[src/rtl/fetch_queue.sv]
// fetch_queue: instruction prefetch buffer feeding the F stage.
// Issues sequential word fetches over a req/ack handshake, buffers returned
// {pc, instr} pairs in a small FIFO, presents the head to the F stage, and
// flushes/restarts on a D-stage redirect.
// Ports:
//   clk          rising-edge clock
//   reset        asynchronous active-low reset
//   imem_req     fetch request, held until imem_ack
//   imem_addr    address of the outstanding request
//   imem_ack     one-cycle response strobe, imem_rdata valid
//   imem_rdata   returned instruction word
//   Stall        F stage cannot accept the head this cycle
//   valid_F      head entry valid
//   instr_F      head instruction (zero when empty)
//   PC_F         head PC (zero when empty)
//   redirect     D-stage redirect request
//   redirect_pc  new fetch PC, word aligned

package fetch_queue_pkg;

    // One buffered fetch: PC of the word plus the returned instruction.
    typedef struct packed {
        logic [31:0] pc;
        logic [31:0] instr;
    } fq_entry_t;

endpackage

module fetch_queue
    import fetch_queue_pkg::*;
#(
    parameter int unsigned DEPTH    = 4,
    parameter logic [31:0] RESET_PC = 32'h0000_3000
) (
    input  logic        clk,
    input  logic        reset,
    output logic        imem_req,
    output logic [31:0] imem_addr,
    input  logic        imem_ack,
    input  logic [31:0] imem_rdata,
    input  logic        Stall,
    output logic        valid_F,
    output logic [31:0] instr_F,
    output logic [31:0] PC_F,
    input  logic        redirect,
    input  logic [31:0] redirect_pc
);

    localparam int unsigned PTR_W = $clog2(DEPTH);
    localparam int unsigned CNT_W = $clog2(DEPTH + 1);
    localparam logic [CNT_W:0] DEPTH_V = (CNT_W + 1)'(DEPTH);

    // IDLE: no request outstanding; WAIT: request whose data will be kept;
    // DROP: request still outstanding whose data must be discarded.
    typedef enum logic [1:0] {
        S_IDLE = 2'd0,
        S_WAIT = 2'd1,
        S_DROP = 2'd2
    } state_t;

    state_t            state;
    state_t            state_next;

    fq_entry_t         mem [DEPTH];
    logic [PTR_W-1:0]  rd_ptr;
    logic [PTR_W-1:0]  wr_ptr;
    logic [CNT_W-1:0]  count;
    logic [31:0]       fpc;
    logic [31:0]       req_pc;

    logic              head_valid;
    logic              pop;
    logic              push;
    logic              room;
    logic              issue;
    logic [CNT_W:0]    count_after;

    // Handshake qualifiers; room is judged on the occupancy after this edge
    // so a request is only issued when its data is guaranteed a slot.
    always_comb begin
        head_valid  = (count != '0);
        pop         = head_valid && !Stall;
        push        = (state == S_WAIT) && imem_ack && !redirect;
        count_after = (CNT_W + 1)'(count) + (CNT_W + 1)'(push) - (CNT_W + 1)'(pop);
        room        = (count_after < DEPTH_V);
    end

    // State register.
    always_ff @(posedge clk or negedge reset) begin
        if (!reset) begin
            state <= S_IDLE;
        end else begin
            state <= state_next;
        end
    end

    // Next-state logic; issue marks a new request launched at this edge.
    always_comb begin
        state_next = state;
        issue      = 1'b0;
        case (state)
            S_IDLE: begin
                if (room && !redirect) begin
                    state_next = S_WAIT;
                    issue      = 1'b1;
                end
            end
            S_WAIT: begin
                if (redirect) begin
                    // A request in flight cannot be withdrawn: wait it out in DROP.
                    state_next = imem_ack ? S_IDLE : S_DROP;
                end else if (imem_ack) begin
                    if (room) begin
                        issue = 1'b1;
                    end else begin
                        state_next = S_IDLE;
                    end
                end
            end
            S_DROP: begin
                if (imem_ack) begin
                    state_next = S_IDLE;
                end
            end
            default: begin
                state_next = S_IDLE;
            end
        endcase
    end

    // Output logic: all driven from registered state only.
    always_comb begin
        fq_entry_t head;
        head      = mem[rd_ptr];
        imem_req  = (state == S_WAIT) || (state == S_DROP);
        imem_addr = req_pc;
        valid_F   = head_valid;
        instr_F   = 32'h0;
        PC_F      = 32'h0;
        if (head_valid) begin
            instr_F = head.instr;
            PC_F    = head.pc;
        end
    end

    // Fetch PC, request PC and FIFO bookkeeping. A redirect flushes after the
    // head pop, so the delay-slot instruction is consumed, not replayed.
    always_ff @(posedge clk or negedge reset) begin
        if (!reset) begin
            fpc    <= RESET_PC;
            req_pc <= 32'h0;
            count  <= '0;
            rd_ptr <= '0;
            wr_ptr <= '0;
        end else if (redirect) begin
            fpc    <= redirect_pc;
            count  <= '0;
            rd_ptr <= '0;
            wr_ptr <= '0;
        end else begin
            if (issue) begin
                req_pc <= fpc;
                fpc    <= fpc + 32'd4;
            end
            count <= CNT_W'(count_after);
            if (push) begin
                wr_ptr <= wr_ptr + PTR_W'(1);
            end
            if (pop) begin
                rd_ptr <= rd_ptr + PTR_W'(1);
            end
        end
    end

    // FIFO storage; contents are only observed through count, so no reset.
    always_ff @(posedge clk) begin
        if (push) begin
            mem[wr_ptr] <= '{pc: req_pc, instr: imem_rdata};
        end
    end

    // The outstanding address must not move until the memory answers.
    addr_stable_a: assert property (@(posedge clk) disable iff (!reset)
        (imem_req && !imem_ack) |=> (imem_req && $stable(imem_addr)));

    count_bound_a: assert property (@(posedge clk) disable iff (!reset)
        count <= CNT_W'(DEPTH));

endmodule

[config.mk]
export PLATFORM = asap7
export DESIGN_NAME = fetch_queue
export DESIGN_NICKNAME = d
export VERILOG_FILES = /design/src/rtl/fetch_queue.sv
export SDC_FILE = /design/constraint.sdc
export NUM_CORES = 1
export LEC_CHECK = 0
export ABC_AREA = 1
export BUFFER_PORTS_ARGS = -buffer_cell BUFx2_ASAP7_75t_R
export CAP_MARGIN = 20
export CORE_UTILIZATION = 54
export CORNER = BC
export DETAILED_ROUTE_END_ITERATION = 12
export GPL_TIMING_DRIVEN = 0
export HOLD_SLACK_MARGIN = 15.0
export PLACE_DENSITY = 0.77
export SLEW_MARGIN = 20
export SYNTH_ARGS = -nofsm -noshare
export SYNTH_HDL_FRONTEND = slang
export SYNTH_SLANG_ARGS = --single-unit
[constraint.sdc]
# times in ps, capacitances in fF
create_clock -name clk -period 300 [get_ports clk]
set_clock_uncertainty 20 [all_clocks]
set_input_delay 15 -clock clk [delete_from_list [all_inputs] [get_ports clk]]
set_output_delay 15 -clock clk [all_outputs]
set_load 2 [all_outputs]
==> results of run 1 <==
==> per-stage QoR <==
stage | power, W | setup TNS (ps)
floorplan | 0.00604 | -115
global placement | 0.00680 | -1367
detailed placement | 0.00683 | -1493
CTS | 0.00846 | -88.3
global route | 0.00891 | -837
finish | 0.00866 | -370
==> per-layer routing <==
metal / up-vias / GRT usage, %
M1: 7247 / -
M7: - / 0
M6: 2 / 0
M4: 194 / 3.25
M3: 1247 / 29.4
M2: 10100 / 28.9
M5: 2 / 2.55
==> power breakdown <==
part / internal (W) / switching, W / total (W)
Sequential: 0.00269 / 0.000446 / 0.00313
Clock: 0.000749 / 0.000590 / 0.00134
Combinational: 0.00210 / 0.00208 / 0.00419
Total: 0.00554 / 0.00312 / 0.00866
==> cell usage in the layout, fill, tap and decap left out, types with 2 or more instances in the layout <==
| cell | synthesis | routed |
|---|---|---|
| BUFx3 | 31 | 60 |
| NAND2x1 | 136 | 131 |
| AND2x2 | 23 | 23 |
| BUFx6f | 10 | 23 |
| NAND2x2 | 4 | 9 |
| NAND3x1 | 22 | 19 |
| INVx2 | 4 | 5 |
| BUFx4f | 7 | 13 |
| AND3x1 | 5 | 5 |
| BUFx4 | 0 | 5 |
| DFFASRHQNx1 | 73 | 73 |
| AO21x1 | 489 | 489 |
| DFFHQNx1 | 256 | 256 |
| OAI21x1 | 23 | 23 |
| INVx1 | 79 | 77 |
| BUFx12f | 0 | 4 |
| BUFx8 | 0 | 38 |
| NOR2x1 | 262 | 252 |
| BUFx2 | 80 | 795 |
| OA21x2 | 68 | 68 |
| NOR2x2 | 5 | 15 |
| NAND3x2 | 4 | 7 |
| AOI21x1 | 87 | 87 |
| XNOR2x2 | 2 | 2 |
| AO32x1 | 2 | 2 |
| XOR2x2 | 13 | 13 |
| TIEHIx1 | 1 | 73 |
| NOR3x1 | 4 | 4 |
==> layout make-up <==
class	count	area [um2]
Multi-Input combinational cell	1155	111
Tie cell	73	3.19
Clock buffer	66	9.27
Tap cell	150	4.37
Timing Repair Buffer	745	55.3
Sequential cell	329	102
Fill cell	1899	113
Clock inverter	1	0.0583
Buffer	128	12.0
Inverter	83	3.76
==> worst max-delay path by stage <==
stage | startpoint | to | slack [ps]
final | count[2] | fpc[21] | -12
after global routing | count[2] | fpc[23] | -20
after CTS | count[1] | fpc[27] | -5
after detailed placement | count[1] | fpc[29] | -30
after global placement | count[1] | fpc[29] | -28
after floorplan | count[1] | fpc[27] | -5
==> state kept, by name (all words and copies together) (netlist names) <==
signal	flops
count	3
state	2
fpc	32
imem_addr	32
wr_ptr	2
rd_ptr	2
mem	256
==> cell families after synthesis <==
logic type	Yosys count
flops	329
fa+ha+maj	1
compound gates	669
other cells	1
simple gates	470
buf+inv	211
xor+xnor	15
==> tightest hold or removal path: stages <==
cell	delay, ps
BUFx2	10
BUFx2	11
BUFx2	11
BUFx2	11
BUFx2	11
BUFx2	11
BUFx2	11
BUFx2	12
BUFx2	12
BUFx2	15
==> what timing repair did <==
action,CTS,global route
pin swaps,6,14
gates cloned,5,0
resized for setup,28,31
endpoints found under the setup margin,113,116
hold buffers,439,107
setup buffers,18,11
hold endpoints to repair,284,26
==> reports/results.ini, run 1 <==
[run_status]
status = complete, but fails checks
violations = negative setup slack

[job]
maxCapViolCount = 0

[grt]
grt_overflow_total = 0
grt_pass1_vias = 17100
grt_pass1_wl_mm = 8.72
grt_usage_pct = 13.2
grt_max_degree = 65

[sta]
hold_ws_ps = 19.3
setup_viol = 59
period_minus_slack_ps = 312
rsz0062_at_grt = true
relSlewSlack_pct = 17.4
drv_slew = 0
worst_slack_ps = -11.9
fmax_mhz = 3210
tightest_slew_ps = 264
fin_crit_sh_pct = 104
final_hold_viol_count = 0

[critical_path]
crit_buf_inv = 2
crit_fanout = 10
crit_cells = 13
start_kind = register
critPathCaptureType = register
ff2ff_path_depth = 13
rrSetupSlack_ps = -12
critPathMostFrequentCell = NAND2x1
timing.rr.start = count[2]
r2r_end = fpc[21]
critPathSlowestCell = DFFASRHQNx1
cp_slowest_stage_delay_ps = 46
worstPathRequired_ps = 338
arrival_ps = 350
path_class = reg -> reg
path_cells = NAND2x1 > OAI21x1 > BUFx6f > NOR2x2 > OAI21x1 > FAx1 > XOR2x2 > NAND2x1 > NOR2x1 > AOI21x1 > BUFx6f > AOI21x1 > NAND2x1
crit_family = simple AND/OR/NAND/NOR gates

[synthesis]
synth_xor_area_share_pct = 1.06
ys_async_sr_fraction_pct = 22.2
netlist_instances = 1696
synth_compound_area_share_pct = 27.7
synth-simple-area-share_pct = 19.7
synth_top_area_share_pct = 32.9
netlist_top_cells_count = AO21x1 (489), NOR2x1 (262), DFFHQNx1 (256)
yosysUniqueCellTypes = 31
synth_warnings = 1
synth_area_leader_cell = DFFHQNx1
netlist_area_um2 = 227
synth-main-ff-cell = DFFHQNx1
ys_top_cells_by_area = DFFHQNx1 (33%), AO21x1 (19%), DFFASRHQNx1 (12%)
synthAdderAreaFrac_pct = 0.0900
syn_area_per_cell_um2 = 0.134
synth.most_common_cell = AO21x1
synth_seq_cells = 329
synth_comb_area_leader = compound AO/OA/AOI/OAI gates
ys_seq_area_share_pct = 45.1

[floorplanning]
io_pins = 167
die_area_um2 = 506
num_rows = 75
fp.dieW_um = 22.5
start_util_pct = 54.7
core-area_um2 = 414
fp.dieH_um = 22.5

[layout]
area_growth_pct = 32.9
drive_above_1_share_pct = 42.1
final_util_pct = 72.7
final_nets = 2624
final_cell_area_um2 = 301
instances_no_fill = 2730
antenna_cells = 0

[route]
drt_wl_total_mm = 5.93
wl_m3_mm = 3.16
route.m4.wl_um = 624
wire_per_inst_um = 2.17
vias = 18800
top_layer = M7
first_pass_iters = 4
post-route-drc-count = 0
drt_iter0_markers = 336
m2_length_mm = 1.96
antenna_left = 0
viasPerCell = 6.88

[placed_design]
place_congestion = 0.566
placed_cell_area_um2 = 247
post-place-ws_ps = -30.3
place_inst = 2083
hpwl_mm = 3.57
portBuffers = 165

[pwr]
vdd_drop_max_mv = 12.1
cellPowerDensity_nw_per_um2 = 28700
power.leakage_nw = 179

[clocking]
clk_path_buf_depth = 3
insertion_delay_ps = 75
clock_sinks = 329
cts_made_buffers = 39
cts.clk_slew.worst_paths_ps = 13
htree_levels = 2
cts_tree = built
clockRootBuffer = BUFx4

[min_path]
hold_path.class = in -> async

Note: power is estimated with default switching activity, not from simulation.
==> inputs of run 2 (changes only) <==
--- a/config.mk
+++ b/config.mk
@@ -8,7 +8,9 @@
 export ABC_AREA = 1
 export BUFFER_PORTS_ARGS = -buffer_cell BUFx2_ASAP7_75t_R
 export CAP_MARGIN = 20
-export CORE_UTILIZATION = 54
+export CELL_PAD_IN_SITES_DETAIL_PLACEMENT = 1
+export CELL_PAD_IN_SITES_GLOBAL_PLACEMENT = 1
+export CORE_UTILIZATION = 43
 export CORNER = BC
 export DETAILED_ROUTE_END_ITERATION = 12
 export GPL_TIMING_DRIVEN = 0
==> run 2 against run 1 <==
Against the previous run: design area down 0.93%; critical path type unchanged; final cell count down 2.1%; largest cell class unchanged; the run ends with negative hold slack, negative setup slack unresolved; clock power about the same; sequential share of layout area up 0.32 points.
==> reports/results.ini, run 2 (same netlist as run 1, synthesis figures left out) <==
[sta]
rsz0062_at_grt = true
tightest_slew_ps = 73.2  ; -191 ps
setup_viol = 62  ; +5.1%
worst_slack_ps = -24.1  ; -12.2 ps
final_hold_viol_count = 26  ; +26
relSlewSlack_pct = 77.1  ; +60 points
fmax_mhz = 3090  ; -3.8%
period_minus_slack_ps = 324  ; +12.2 ps
drv_slew = 0  ; unchanged
hold_ws_ps = -29.1  ; -48.4 ps
fin_crit_sh_pct = 108  ; +4.1 points

[critical_path]
critPathMostFrequentCell = NAND3x1
start_kind = register
crit_fanout = 8  ; -2
arrival_ps = 357  ; +8 ps
path_cells = NAND2x1 > OAI21x1 > BUFx6f > NOR2x2 > OAI21x1 > FAx1 > INVx1 > NAND2x1 > AOI21x1 > NAND3x1 > BUFx6f > BUFx12f > NAND3x1 > NAND3x1
critPathSlowestCell = DFFASRHQNx1
critPathCaptureType = register
cp_slowest_stage_delay_ps = 46  ; about the same
worstPathRequired_ps = 333  ; -5 ps
ff2ff_path_depth = 14  ; +1
path_class = reg -> reg

[route]
wire_per_inst_um = 2.60  ; +20%
post-route-drc-count = 0  ; unchanged
drt_wl_total_mm = 6.95  ; +17%
viasPerCell = 7.08  ; +3.0%
first_pass_iters = 6  ; +2
drt_iter0_markers = 252  ; -25%
vias = 18900  ; +0.80%
antenna_left = 0  ; unchanged

[pwr]
power_w = 0.00879  ; +1.5%
vdd_drop_max_mv = 7.15  ; -41%
cellPowerDensity_nw_per_um2 = 29400  ; +2.4%
power.leakage_nw = 179  ; -0.17%

[clocking]
cts_made_buffers = 19  ; -51%
clock_sinks = 329  ; unchanged
cts.clk_slew.worst_paths_ps = 17  ; +4 ps
htree_levels = 1  ; -1
clockRootBuffer = BUFx8
cts_tree = built
clk_path_buf_depth = 3  ; unchanged
insertion_delay_ps = 73  ; -2 ps

[floorplanning]
io_pins = 167  ; unchanged
fp.dieH_um = 25.0  ; +11%
core-area_um2 = 519  ; +25%
num_rows = 84  ; +12%
die_area_um2 = 623  ; +23%
fp.dieW_um = 25.0  ; +11%
start_util_pct = 43.7  ; -11 points

[layout]
layout_common_cells = BUFx2 (736), AO21x1 (489), DFFHQNx1 (256), NOR2x1 (247), NAND2x1 (125)
regMostFlops = mem
area_growth_pct = 31.7
mostFrequentLayoutCell = BUFx2
multi_input_area_um2 = 112  ; +0.46%
seq_area_um2 = 102  ; unchanged
fill_cells = 3839  ; +100%
final_nets = 2562  ; -2.4%
final_cell_area_um2 = 299  ; -0.93%
antenna_cells = 0  ; unchanged
drive_above_1_share_pct = 40.7  ; -1.3 points
largest_register_ffs = 256  ; unchanged

[run_status]
violations = negative hold slack, negative setup slack
status = complete, but fails checks

[grt]
grt_pass1_vias = 18200  ; +6.1%
grt_usage_pct = 12.5  ; -0.78 points
grt_max_degree = 32  ; -51%
grt_overflow_total = 0  ; unchanged
use_m2_pct = 26.6  ; -2.3 points
busiest_layer = M3
grt_util_m3_pct = 29.0  ; -0.32 points
grt_pass1_wl_mm = 9.87  ; +13%
grt_util_m4_pct = 2.41  ; -0.85 points

[min_path]
hold_depth = 5
hold_path.class = in -> reg

[placed_design]
placed_cell_area_um2 = 248  ; +0.47%
hpwl_mm = 3.99  ; +12%
portBuffers = 165  ; unchanged
place_congestion = 0.555  ; -2.0%

[job]
maxCapViolCount = 0  ; unchanged

-- run 2: cell types whose count changed in the layout (fill, tap and decap cells not counted), moves of 2 or more --
cell | before | now
NOR2x2 | 15 | 20
BUFx16f | 0 | 18
NAND2x1 | 131 | 125
BUFx4 | 5 | 0
NOR2x1 | 252 | 247
NAND2x2 | 9 | 15
BUFx2 | 795 | 736
BUFx8 | 38 | 4
BUFx12 | 1 | 3
-- run 2: through the flow --
stage | TNS (ps) | instances | worst slack, ps | util, %
after global placement | -1409 | 2101 | -28.9 | 47.6
after global routing | -1314 | 2673 | -28.5 | 57.5
after floorplan | -115 | 1768 | -4.75 | -
after detailed placement | -1716 | 2103 | -35.8 | 47.8
final | -1010 | 2673 | -24.1 | 57.5
after CTS | -263 | 2604 | -7.85 | 56.3
-- run 2: what timing repair did --
item	4_1_cts	5_1_grt
cloned	6	1
setup buffers	23	5
pin swaps	15	16
setup endpoints to repair	112	109
hold buffers	438	63
hold endpoints to repair	284	66
gates resized for setup	28	34
-- run 2: worst max-delay path, delay by kind of cell, from the launching register on --
family / cells / cell delay (ps)
compound gates: 3 / 41
flops: 1 / 46
buf+inv: 4 / 75
simple gates: 6 / 86
fa+ha+maj: 1 / 30
-- run 2: report_power, final --
group | internal (W) | switching, W | total (W)
Sequential | 0.00268 | 0.000457 | 0.00314
Clock | 0.000709 | 0.000616 | 0.00133
Combinational | 0.00213 | 0.00220 | 0.00432
Total | 0.00552 | 0.00327 | 0.00879
-- run 2: metal layers --
metal / wire length, um / vias up
M7: 0 / -
M6: 0 / 0
M5: 180 / 0
M4: 576 / 166
M3: 3810 / 1020
M2: 2380 / 10600
M1: - / 7111
-- run 2: area by class of cell --
cell class | count | area share [%]
buffer | 128 | 3.88
clock buffer | 29 | 2.51
clock inverter | 5 | 0.244
inverter | 83 | 1.24
multi-input combinational | 1155 | 37.4
sequential | 329 | 34.3
tap | 168 | 1.64
tie | 73 | 1.07
timing repair buffer | 703 | 17.7
-- run 2: path summary, 6_finish.rpt --
kind	startpoint	endpoint	slack [ps]
max	count[1]	fpc[23]	-24
min	redirect	fpc[15]	-29
max reg2reg	count[1]	fpc[23]	-24
min reg2reg	mem[0][1]	mem[0][1]	25
max in group asynchronous	reset	fpc[23]	141
min in group asynchronous	reset	fpc[6]	22
